## config.mk

```make
export PLATFORM = ihp-sg13g2
export DESIGN_NAME = codec_ctrl_responder
export DESIGN_NICKNAME = d
export VERILOG_FILES = /design/src/rtl/codec_ctrl_responder.sv
export SDC_FILE = /design/constraint.sdc
export NUM_CORES = 1
export LEC_CHECK = 0
export BUFFER_PORTS_ARGS = -buffer_cell sg13g2_buf_4
export CORE_MARGIN = 20
export CORE_UTILIZATION = 45
export CTS_BUF_LIST = sg13g2_buf_8
export DETAILED_ROUTE_END_ITERATION = 10
export PLACE_DENSITY = 0.67
export SLEW_MARGIN = 10
export SYNTH_ARGS = -nofsm -noshare
export SYNTH_HDL_FRONTEND = slang
export SYNTH_SLANG_ARGS = --single-unit
```

## constraint.sdc

```tcl
create_clock -name clk -period 3.8 [get_ports clk]
set_input_delay 0 -clock clk [delete_from_list [all_inputs] [get_ports clk]]
set_output_delay 0 -clock clk [all_outputs]
set_load 0.01 [all_outputs]
```

## src/rtl/codec_ctrl_responder.sv

```systemverilog
// Device side of the 3-wire codec control link with a WM8731-style register file.
// Define CODEC_READBACK_EN to add the registered rd_addr/rd_data read port.
module codec_ctrl_responder #(
  parameter int SYNC_STAGES = 2,
  parameter int WORD_BITS   = 16
) (
  input  logic       clk,
  input  logic       reset,
  input  logic       sck,
  input  logic       mosi,
  input  logic       cs,
  output logic       wr_strobe,
  output logic [6:0] wr_addr,
  output logic [8:0] wr_data,
  output logic       frame_err,
  output logic       active,
  output logic [7:0] pd_bits,
  output logic [4:0] lin_vol,
  output logic [4:0] rin_vol,
  output logic [6:0] lhp_vol,
  output logic [6:0] rhp_vol,
  output logic [6:0] aif_fmt,
  output logic [6:0] sr_ctrl,
  output logic [7:0] frames
`ifdef CODEC_READBACK_EN
  ,
  input  logic [3:0] rd_addr,
  output logic [8:0] rd_data
`endif
);

  localparam int         NUM_REGS   = 10;
  localparam logic [6:0] ADDR_RESET = 7'h0F;

  function automatic logic [8:0] reg_default(input int idx);
    case (idx)
      0, 1:    return 9'h097;
      2, 3:    return 9'h079;
      4:       return 9'h00A;
      5:       return 9'h008;
      6:       return 9'h09F;
      7:       return 9'h00A;
      default: return 9'h000;
    endcase
  endfunction

  // Format/sampling/volume registers are frozen while the interface is active.
  function automatic logic locked_while_active(input logic [6:0] a);
    return a inside {7'h00, 7'h01, 7'h02, 7'h03, 7'h07, 7'h08};
  endfunction

  logic [SYNC_STAGES-1:0] sck_sync_q, mosi_sync_q, cs_sync_q;
  logic                   sck_prev_q, cs_prev_q;
  logic                   sck_rise, cs_rise, mosi_s;

  logic [15:0] shift_q, shift_d;
  logic [4:0]  cnt_q, cnt_d, cnt_upd;
  logic [6:0]  word_addr;
  logic [8:0]  word_data;
  logic        frame_ok, commit, reject;

  logic [8:0] regs_q [NUM_REGS];
  logic [8:0] regs_d [NUM_REGS];

  logic       wr_strobe_q;
  logic [6:0] wr_addr_q;
  logic [8:0] wr_data_q;
  logic       frame_err_q;
  logic [7:0] frames_q;

  // Synchronisers run through reset so the edge detectors start settled on the idle levels.
  // NOTE: sequential state uses non-blocking assignments so every flop samples pre-edge values.
  always_ff @(posedge clk) begin
    sck_sync_q  <= {sck_sync_q[SYNC_STAGES-2:0], sck};
    mosi_sync_q <= {mosi_sync_q[SYNC_STAGES-2:0], mosi};
    cs_sync_q   <= {cs_sync_q[SYNC_STAGES-2:0], cs};
    sck_prev_q  <= sck_sync_q[SYNC_STAGES-1];
    cs_prev_q   <= cs_sync_q[SYNC_STAGES-1];
  end

  assign mosi_s   = mosi_sync_q[SYNC_STAGES-1];
  assign sck_rise = sck_sync_q[SYNC_STAGES-1] & ~sck_prev_q;
  assign cs_rise  = cs_sync_q[SYNC_STAGES-1] & ~cs_prev_q;

  // NOTE: every always_comb output gets a default first so no latch can be inferred.
  always_comb begin
    shift_d = shift_q;
    cnt_upd = cnt_q;
    if (sck_rise) begin
      shift_d = {shift_q[14:0], mosi_s};
      if (cnt_q != 5'd31) cnt_upd = cnt_q + 5'd1;
    end

    // A coincident sck edge is already folded into shift_d/cnt_upd here.
    word_addr = shift_d[15:9];
    word_data = shift_d[8:0];
    frame_ok  = (cnt_upd == 5'(WORD_BITS)) &&
                ((word_addr <= 7'h09) || (word_addr == ADDR_RESET));
    commit    = cs_rise && frame_ok;
    reject    = cs_rise && !frame_ok;
    cnt_d     = cs_rise ? 5'd0 : cnt_upd;

    regs_d = regs_q;
    if (commit) begin
      if (word_addr == ADDR_RESET) begin
        for (int i = 0; i < NUM_REGS; i++) regs_d[i] = reg_default(i);
      end else if (!(regs_q[9][0] && locked_while_active(word_addr))) begin
        for (int i = 0; i < NUM_REGS; i++)
          if (word_addr == 7'(i)) regs_d[i] = word_data;
        if (word_data[8] && (word_addr == 7'h00 || word_addr == 7'h01)) begin
          regs_d[0] = word_data;
          regs_d[1] = word_data;
        end
        if (word_data[8] && (word_addr == 7'h02 || word_addr == 7'h03)) begin
          regs_d[2] = word_data;
          regs_d[3] = word_data;
        end
      end
    end
  end

  // NOTE: the register file is a handful of flops with architectural defaults, so it is reset.
  always_ff @(posedge clk) begin
    if (reset) begin
      shift_q     <= '0;
      cnt_q       <= '0;
      wr_strobe_q <= 1'b0;
      wr_addr_q   <= '0;
      wr_data_q   <= '0;
      frame_err_q <= 1'b0;
      frames_q    <= '0;
      for (int i = 0; i < NUM_REGS; i++) regs_q[i] <= reg_default(i);
    end else begin
      shift_q     <= shift_d;
      cnt_q       <= cnt_d;
      wr_strobe_q <= commit;
      frame_err_q <= frame_err_q | reject;
      regs_q      <= regs_d;
      if (commit) begin
        wr_addr_q <= word_addr;
        wr_data_q <= word_data;
        frames_q  <= frames_q + 8'd1;
      end
    end
  end

`ifdef CODEC_READBACK_EN
  logic [8:0] rd_mux;
  logic [8:0] rd_data_q;

  always_comb begin
    rd_mux = '0;
    for (int i = 0; i < NUM_REGS; i++)
      if (rd_addr == 4'(i)) rd_mux = regs_q[i];
  end

  always_ff @(posedge clk) begin
    if (reset) rd_data_q <= '0;
    else       rd_data_q <= rd_mux;
  end

  assign rd_data = rd_data_q;
`endif

  assign wr_strobe = wr_strobe_q;
  assign wr_addr   = wr_addr_q;
  assign wr_data   = wr_data_q;
  assign frame_err = frame_err_q;
  assign frames    = frames_q;
  assign active    = regs_q[9][0];
  assign pd_bits   = regs_q[6][7:0];
  assign lin_vol   = regs_q[0][4:0];
  assign rin_vol   = regs_q[1][4:0];
  assign lhp_vol   = regs_q[2][6:0];
  assign rhp_vol   = regs_q[3][6:0];
  assign aif_fmt   = regs_q[7][6:0];
  assign sr_ctrl   = regs_q[8][6:0];

endmodule

```

==> metrics, run 1 <==
status finished, violations left; violated checks max-fanout violations; Tcrit/Tclk final 0.575; Worst setup EP type flop; GRT Util Overall 0.0724; pin count of the biggest net entering global routing 17; setup bufs post-CTS 0; Synth area leaders dfrbpq_1, mux2_1, a21oi_1; top cells by count, synth dfrbpq_1, a21oi_1, nor2_1; CTS Buffer Depth 2; Net Sw Power between 0.3 and 0.4 mW; row count 37; Yosys top cell area share 0.546; Routed WL between 15000 and 20000 µm; Slew @ Worst Pin around 0.62 ns; synth unique cells 33; I/O pin count 78; flop2flop setup slack ~1.6 ns; synth warn 1; Final Hold Fails 0; synthesized area per cell between 15 and 20 µm²; n_diodes 0; Num Clock Sinks 102; 1st-iter DRT viols between 150 and 200; DIE WIDTH 183 µm; area grow syn2layout 23.8%; share of cells above drive strength 1 0.135; Core ar. between 15000 and 20000 µm²; total power between 2 and 2.5 mW; worst slack, placed between 1.5 and 2 ns; Placed Cells approximately 700; fin area about 11000 µm²; critical path type reg -> reg; sequential share of power 0.685; CTS tree built; Critical Path RT 3.91 ns; dominant cell type by area after synthesis dfrbpq_1; # Taps 0; Final Skew about 0.0060 ns; Max Transition Viols Final 0; crit start category flop; CTS H-tree lvls 4; Synth Instances just over 500; PnR worst setup slack roughly 1.6 ns; CP startpoint sck_sync_q[1]; switch share 0.148; #FFs+latches synth between 100 and 150; max-fanout violation count 1; global-route wire length before repair around 28000 µm; total vias in the final route about 4000; VDD IR max 3.84 mV; Post-Syn Area 9150 µm²; Clk Latency, worst-skew pair 0.23 ns; Primary FF master, synth dfrbpq_1; die height roughly 180 µm; total die area around 33000 µm²; Via density about 5.6; pwr/cell area roughly 180 nW/µm²; Port-buffer cells slightly below 80; # DRC 0; fin cells roughly 720; internal power 1.76 mW; Layout Nets a little over 700; post-route setup TNS 0 ns; worst hold path type reg -> reg; Arr. time, crit path approximately 2.3 ns; Rel. slew slack 0.753; Final Critical Period 2.19 ns; Final HPWL DP 13900 µm; CTS buffer count 17; vias in the first global route approximately 4200; RSZ-0062 raised after global routing false; final setup fails 0; Fmax between 400 and 500 MHz; Final ANT Viol Nets 0; top-count cell post-synth dfrbpq_1; final core occ 0.570; CTS clock-pin slew for the worst setup and hold paths 0.03 ns; antenna violations before repair 0; Clock Root Buffer buf_8; gpl congestion between 0.5 and 0.6; Leakage ~600 nW; FF-to-FF Start sck_sync_q[1]; sequential share of the synthesized area 0.546; Placed Area roughly 11000 µm²; crit path max fanout 8; clock power share 0.292; r2r worst-path depth 6; Comb pwr share 0.023; Worst R2R End rhp_vol[6]; filler cell count about 1100; DR pass1 iterations 4; crit path to rhp_vol[6]; DR WL/cell ~25 µm; Hold WS approximately 0.19 ns; max_cap viols 0; initial core utilization 0.460; grt ovf 0
-- critical path, cell delays in order, from the launching register on --
cell and delay [ns]:
dfrbpq_1 0.22, nor2b_2 0.21, nand4_1 0.22, a221oi_1 0.56
nand2_2 0.27, or4_1 0.40, mux2_1 0.18
-- cell families (layout without fill, tap and decap cells) --
family                 after synthesis  after routing  synth area share
multiplexers                        29             29            0.0575
XOR/XNOR                             7              7            0.0111
flip-flops                         102            102             0.546
buffers and inverters               59            161            0.0609
AND/OR/NAND/NOR                    215            215             0.219
other                                1            102          0.000793
AO/OA/AOI/OAI                      101            101             0.104
-- cell usage in the layout (no fill, tap or decap), types with 6 or more instances in the layout --
master,count
buf_4,77
a22oi_1,6
nand4_1,11
and4_1,6
dfrbpq_1,102
or2_1,23
nor3_1,17
nand2_1,17
tiehi,102
buf_1,40
a21oi_1,51
mux2_1,29
and2_1,23
nor4_1,9
nor2b_1,12
or4_1,14
buf_8,17
nor2_1,48
o21ai_1,38
inv_1,23
nand3_1,23
-- layer usage --
metal | global-route usage | vias to the layer above | share of wire | routed length, µm
Metal2 | 0.179 | 1783 | 0.51 | 9050
Metal5 | 0 | - | 0 | 0
Metal1 | - | 2166 | - | -
Metal4 | 0 | 0 | 0.029 | 514
Metal3 | 0.117 | 73 | 0.46 | 8040
-- what timing repair did --
| action | in CTS | in global routing |
|---|---|---|
| hold endpoints to repair | 5 | 0 |
| hold buffers | 4 | 0 |
| gates resized for setup | 0 | 0 |
-- registers in the layout (all words and copies together), names as in the netlist, 2 cells and up --
| signal | count |
|---|---|
| aif_fmt | 7 |
| cnt_q | 5 |
| cs_sync_q | 2 |
| frames | 8 |
| lhp_vol | 7 |
| lin_vol | 5 |
| mosi_sync_q | 2 |
| pd_bits | 8 |
| rhp_vol | 7 |
| rin_vol | 5 |
| sck_sync_q | 2 |
| shift_q | 16 |
| sr_ctrl | 7 |
| wr_addr | 7 |
| wr_data | 9 |
-- worst min-delay path by stage --
stage,depth (start not counted),endpoint,startpoint,slack (ns)
finish,0,mosi_sync_q[1],mosi_sync_q[0],0.19
global placement,1,mosi_sync_q[0],mosi,0.09
global route,0,mosi_sync_q[1],mosi_sync_q[0],0.21
detailed placement,1,cs_sync_q[0],cs,0.09
floorplan,0,cs_sync_q[0],cs,0.03
CTS,0,mosi_sync_q[1],mosi_sync_q[0],0.20
-- power groups by stage --
stage               logic, mW  clock network, mW  registers, mW
floorplan              0.0324                  0           1.43
global placement       0.0433                  0           1.43
detailed placement     0.0439                  0           1.43
CTS                    0.0465              0.623           1.42
global route           0.0546              0.656           1.42
finish                 0.0475              0.603           1.42
-- cell type report --
cell class	count	area, µm²	share of cell area
clock buffers	17	401	0.0354
clock inverters	10	54.4	0.00481
multi-input cells	352	3590	0.317
tie cells	102	740	0.0654
inverters	13	70.8	0.00625
repair buffers	121	1470	0.130
flip-flops and latches	102	5000	0.441
Power figures use the tool's default switching activity.
==> inputs of run 2 (changes only) <==
--- a/config.mk
+++ b/config.mk
@@ -10,7 +10,7 @@
 export CORE_UTILIZATION = 45
 export CTS_BUF_LIST = sg13g2_buf_8
 export DETAILED_ROUTE_END_ITERATION = 10
-export PLACE_DENSITY = 0.67
+export PLACE_DENSITY = 0.69
 export SLEW_MARGIN = 10
 export SYNTH_ARGS = -nofsm -noshare
 export SYNTH_HDL_FRONTEND = slang
==> constraint.sdc (replaced) <==
create_clock -name clk -period 1.9 [get_ports clk]
set_input_delay 0 -clock clk [delete_from_list [all_inputs] [get_ports clk]]
set_output_delay 0 -clock clk [all_outputs]
set_load 0.01 [all_outputs]
==> run 2 against run 1 <==
Global-route usage rose by 0.29 points. Critical path type unchanged. Critical path depth up 2. Flip-flop and latch count stayed put. The run still ends with max-fanout violations unresolved. Sequential power increased by 100%. Via count increased by 5.7%. Cell count up 2.9%. Total power up 100%.
==> metrics, run 2 (same netlist as run 1, synthesis figures left out) <==
Via density around 5.8; worst hold path type in -> reg; Placed Area 10900 µm²; Fmax 567 MHz; status finished, violations left; Final Hold Fails 0; vias in the first global route roughly 4300; Hold Crit Start reset; DIE WIDTH ~180 µm; Tcrit/Tclk final 0.929; pin count of the biggest net entering global routing 17; CTS clock-pin slew for the worst setup and hold paths roughly 0.030 ns; initial core utilization 0.460; hold depth 3; GRT Util Overall 0.0753; crit start category flop; flop2flop setup slack approximately 0.14 ns; Num Clock Sinks 102; grt ovf 0; worst slack, placed 0.0989 ns; share of cells above drive strength 1 0.138; crit path max fanout 8; Core ar. 19900 µm²; total power about 4.1 mW; max-fanout violation count 1; Layout Nets 735; Max Transition Viols Final 0; final core occ 0.579; most frequent cells in the layout dfrbpq_1, tiehi, buf_4; gpl congestion 0.494; Port-buffer cells between 70 and 80; Clock Root Buffer buf_8; Final HPWL DP roughly 14000 µm; Hold WS roughly 0.032 ns; Arr. time, crit path about 1.9 ns; die height roughly 180 µm; Reg with most FFs shift_q; global-route wire length before repair 28800 µm; fin cells around 740; PnR worst setup slack about 0.14 ns; CTS H-tree lvls 4; critical path type reg -> reg; Clk Latency, worst-skew pair about 0.23 ns; Leakage just under 600 nW; fin area 11500 µm²; r2r worst-path depth 8; I/O pin count 78; n_diodes 0; Slew @ Worst Pin about 0.32 ns; # Taps 0; DR WL/cell 24.8 µm; CTS buffer count 17; Worst R2R End rin_vol[2]; CTS tree built; Worst setup EP type flop; antenna violations before repair 0; Rel. slew slack 0.871; post-route setup TNS 0 ns; hold endpoint rhp_vol[2]; Final ANT Viol Nets 0; VDD IR max between 7 and 8 mV; pwr/cell area 360 nW/µm²; Largest register FFs 16; DR pass1 iterations 4; Critical Path RT between 2 and 2.5 ns; CTS Buffer Depth 2; violated checks max-fanout violations; 1st-iter DRT viols between 200 and 300; Routed WL 18300 µm; FF-to-FF Start sck_sync_q[1]; total vias in the final route between 4000 and 5000; RSZ-0062 raised after global routing false; total die area between 30000 and 40000 µm²; final setup fails 0; area grow syn2layout 25.8%; Final Skew 0.00486 ns; max_cap viols 0; Placed Cells around 700; Final Critical Period 1.76 ns; row count 37; # DRC 0
==> run 2: changes by cell type in the layout (fill, tap and decap cells not counted), sizes merged <==
| cell | change |
|---|---|
| buf | +22 |
| dlygate4sd3 | -1 |
==> run 2: power breakdown <==
part	switching [mW]	internal, mW
Clock	0.535	0.668
Combinational	0.0725	0.0267
Sequential	0.00420	2.83
Total	0.612	3.53
==> run 2: worst max-delay path, cell delays in order, from the launching register on <==
cell and delay [ns]:
dfrbpq_1 0.21, nor2b_2 0.21, buf_1 0.20, buf_1 0.22, nand2_1 0.14, a21oi_1 0.13, a22oi_1 0.08, or4_1 0.28
mux2_1 0.17
==> run 2: worst max path at each step <==
stage / startpoint / end / slack (ns) / cells after the start
6_report: sck_sync_q[1] / rin_vol[2] / 0.14 / 8
5_1_grt: sck_sync_q[1] / sr_ctrl[3] / 0.001 / 8
4_1_cts: sck_sync_q[1] / pd_bits[5] / 0.07 / 8
3_5_place_dp: sck_sync_q[1] / pd_bits[5] / 0.1 / 8
3_3_place_gp: sck_sync_q[1] / pd_bits[5] / 0.15 / 8
2_1_floorplan: sck_sync_q[1] / lin_vol[3] / 0.43 / 9
==> run 2: layer usage <==
metal   vias to the layer above  wire length [µm]  GRT usage
Metal3                      101              8170      0.117
Metal4                        0               533   0.000674
Metal2                     1939              9600      0.192
Metal1                     2210                 -          -
Metal5                        -                 0          0
==> run 2: timing repair <==
| item | 4_1_cts | 5_1_grt |
|---|---|---|
| resized for setup | 0 | 1 |
| endpoints found under the setup margin | 0 | 30 |
| setup buffers | 0 | 7 |
| hold buffers | 3 | 0 |
| hold endpoints to repair | 3 | 0 |
==> run 2: final cells by class <==
cell class | count | area [µm²]
fill | 1087 | 8360
sequential | 102 | 5000
multi-input combinational | 352 | 3590
timing repair buffer | 142 | 1650
tie | 102 | 740
clock buffer | 17 | 401
inverter | 13 | 70.8
clock inverter | 10 | 54.4
==> inputs of run 3 (changes only) <==
--- a/config.mk
+++ b/config.mk
@@ -10,7 +10,7 @@
 export CORE_UTILIZATION = 45
 export CTS_BUF_LIST = sg13g2_buf_8
 export DETAILED_ROUTE_END_ITERATION = 10
-export PLACE_DENSITY = 0.69
+export PLACE_DENSITY = 0.67
 export SLEW_MARGIN = 10
 export SYNTH_ARGS = -nofsm -noshare
 export SYNTH_HDL_FRONTEND = slang
==> constraint.sdc (replaced) <==
create_clock -name clk -period 1.7 [get_ports clk]
set_input_delay 0 -clock clk [delete_from_list [all_inputs] [get_ports clk]]
set_output_delay 0 -clock clk [all_outputs]
set_load 0.01 [all_outputs]
==> run 3 against run 2 <==
The flow still finishes with violations (max-fanout violations). Die area stayed put. Register-to-register slack lost 0.05 ns. Clock power is 13% higher. Sequential power is 12% higher. Count of clock-buffer cells in the layout unchanged. Cell area up 2.5%. Largest cell class unchanged. Critical endpoint is now rin_vol[4]. Total power grew 12%. Via count grew 1.4%. Wire length increased by 1.9%. Hold slack about the same. Flip-flop and latch count stayed put. Clock skew up 0.0071 ns.
==> metrics, run 3 (same netlist as run 1, synthesis figures left out) <==
CTS tree built; crit path cell chain nor2b_2, buf_2, buf_2, o21ai_1, or4_1, nor2_1, or4_1, mux2_1; Rel. slew slack 0.878; DR WL/cell 24.3 µm; max_cap viols 0; Clk Latency, worst-skew pair ~0.24 ns; pwr/cell area ~400 nW/µm²; grt ovf 0; Placed Area about 11000 µm²; Tcrit/Tclk final 0.950; uppermost layer routed Metal4; Worst setup EP type flop; Slew @ Worst Pin roughly 0.31 ns; Routed WL around 19000 µm; crit path max fanout 7; Fmax between 600 and 700 MHz; row count 37; worst hold path type in -> reg; total power 4.64 mW; DR pass1 iterations 4; fin area around 12000 µm²; I/O pin count 78; Max Transition Viols Final 0; slowest stage cell, crit path or4_1; crit start category flop; Largest register FFs 16; FF-to-FF Start sck_sync_q[1]; Hold Crit Start reset; Reg with most FFs shift_q; max-fanout violation count 1; global-route wire length before repair about 29000 µm; Hold WS 0.0318 ns; Leakage 573 nW; Metal4 Wirelength about 650 µm; Final Skew about 0.012 ns; PnR worst setup slack 0.0848 ns; Final Critical Period approximately 1.6 ns; hold depth 3; vias in the first global route roughly 4400; Final Hold Fails 0; Metal3 routed wirelength between 8000 and 9000 µm; Final ANT Viol Nets 0; Via density between 5 and 6; CTS buffer count 17; CP Buf/Inv Count 2; die height 183 µm; antenna violations before repair 0; Arr. time, crit path 1.73 ns; Metal2 WL roughly 9700 µm; CTS H-tree lvls 4; most frequent cells in the layout tiehi, dfrbpq_1, buf_4; VDD IR max 6.01 mV; n_diodes 0; Worst R2R End rin_vol[4]; share of cells above drive strength 1 0.166; gpl congestion ~0.5; Core ar. between 15000 and 20000 µm²; Port-buffer cells 77; 1st-iter DRT viols between 200 and 250; flop2flop setup slack between 0.08 and 0.09 ns; crit-path leading delay family simple AND/OR/NAND/NOR gates; final core occ 0.593; area grow syn2layout 28.9%; total die area 33300 µm²; CTS Buffer Depth 2; critical path type reg -> reg; Clock Root Buffer buf_8; CTS clock-pin slew for the worst setup and hold paths 0.03 ns; initial core utilization 0.460; Num Clock Sinks between 100 and 150; # Taps 0; hold endpoint lhp_vol[2]; commonest non-fill, non-tap cell in the layout tiehi; r2r worst-path depth 8; # DRC 0; pin count of the biggest net entering global routing 17; total vias in the final route around 4300; CP peak stage delay approximately 0.25 ns; Layout Nets 763; final setup fails 0; Final HPWL DP between 10000 and 15000 µm; Critical Path RT about 1.8 ns; status finished, violations left; violated checks max-fanout violations; GRT Util Overall 0.0753; DIE WIDTH between 150 and 200 µm; worst slack, placed approximately 0.022 ns
run 3: cell types whose count changed in the layout (fill, tap and decap cells not counted):
cell,delta
buf_2,+16
buf_1,+11
dfrbpq_1,-3
dfrbpq_2,+3
nor4_1,-2
nor4_2,+2
a21oi_1,-1
a21oi_2,+1
and2_1,-1
and2_2,+1
and4_1,-1
and4_2,+1
buf_8,+1
run 3: stage by stage:
stage / instances / TNS (ns)
after floorplan: 615 / 0
after global placement: 724 / 0
after detailed placement: 724 / 0
after CTS: 756 / 0
after global routing: 766 / -0.439
final: 766 / 0
run 3: worst max-delay path by stage:
stage                       start    endpoint  slack [ns]  cells past startpoint
global placement    sck_sync_q[1]  lhp_vol[3]        0.06                      8
CTS                      cnt_q[2]  lhp_vol[1]       0.005                      7
floorplan           sck_sync_q[1]  lin_vol[3]        0.23                      9
finish              sck_sync_q[1]  rin_vol[4]        0.08                      8
detailed placement       cnt_q[2]  lhp_vol[2]        0.02                      7
global route           sck_prev_q  lhp_vol[2]       -0.03                      9
run 3: timing repair:
item	CTS	global route
resized for setup	0	13
setup buffers	2	10
endpoints found under the hold margin	3	0
pin swaps	1	12
endpoints found under the setup margin	2	56
hold buffers	3	0
run 3: tightest hold or removal path, delay by kind of cell:
family                 cells  cell delay (ns)
buffers and inverters      1             0.09
AND/OR/NAND/NOR            1             0.04
multiplexers               1             0.10
run 3: metal layers:
metal,track usage,vias to the layer above
Metal1,-,2268
Metal4,0.000270,0
Metal2,0.189,1949
Metal5,0,-
Metal3,0.120,94
run 3: final cells by class:
type / instances / area, µm²
clock inverters: 10 / 54.4
multi-input cells: 352 / 3620
fillers: 1063 / 8080
inverters: 13 / 70.8
tie cells: 102 / 740
repair buffers: 170 / 1900
flip-flops and latches: 102 / 5000
clock buffers: 17 / 401
run 3: where the power goes:
| part | internal (mW) | switching, mW |
|---|---|---|
| sequential | 3.16 | 0.00486 |
| clock | 0.747 | 0.606 |
| combinational | 0.0329 | 0.0805 |
| total | 3.94 | 0.691 |
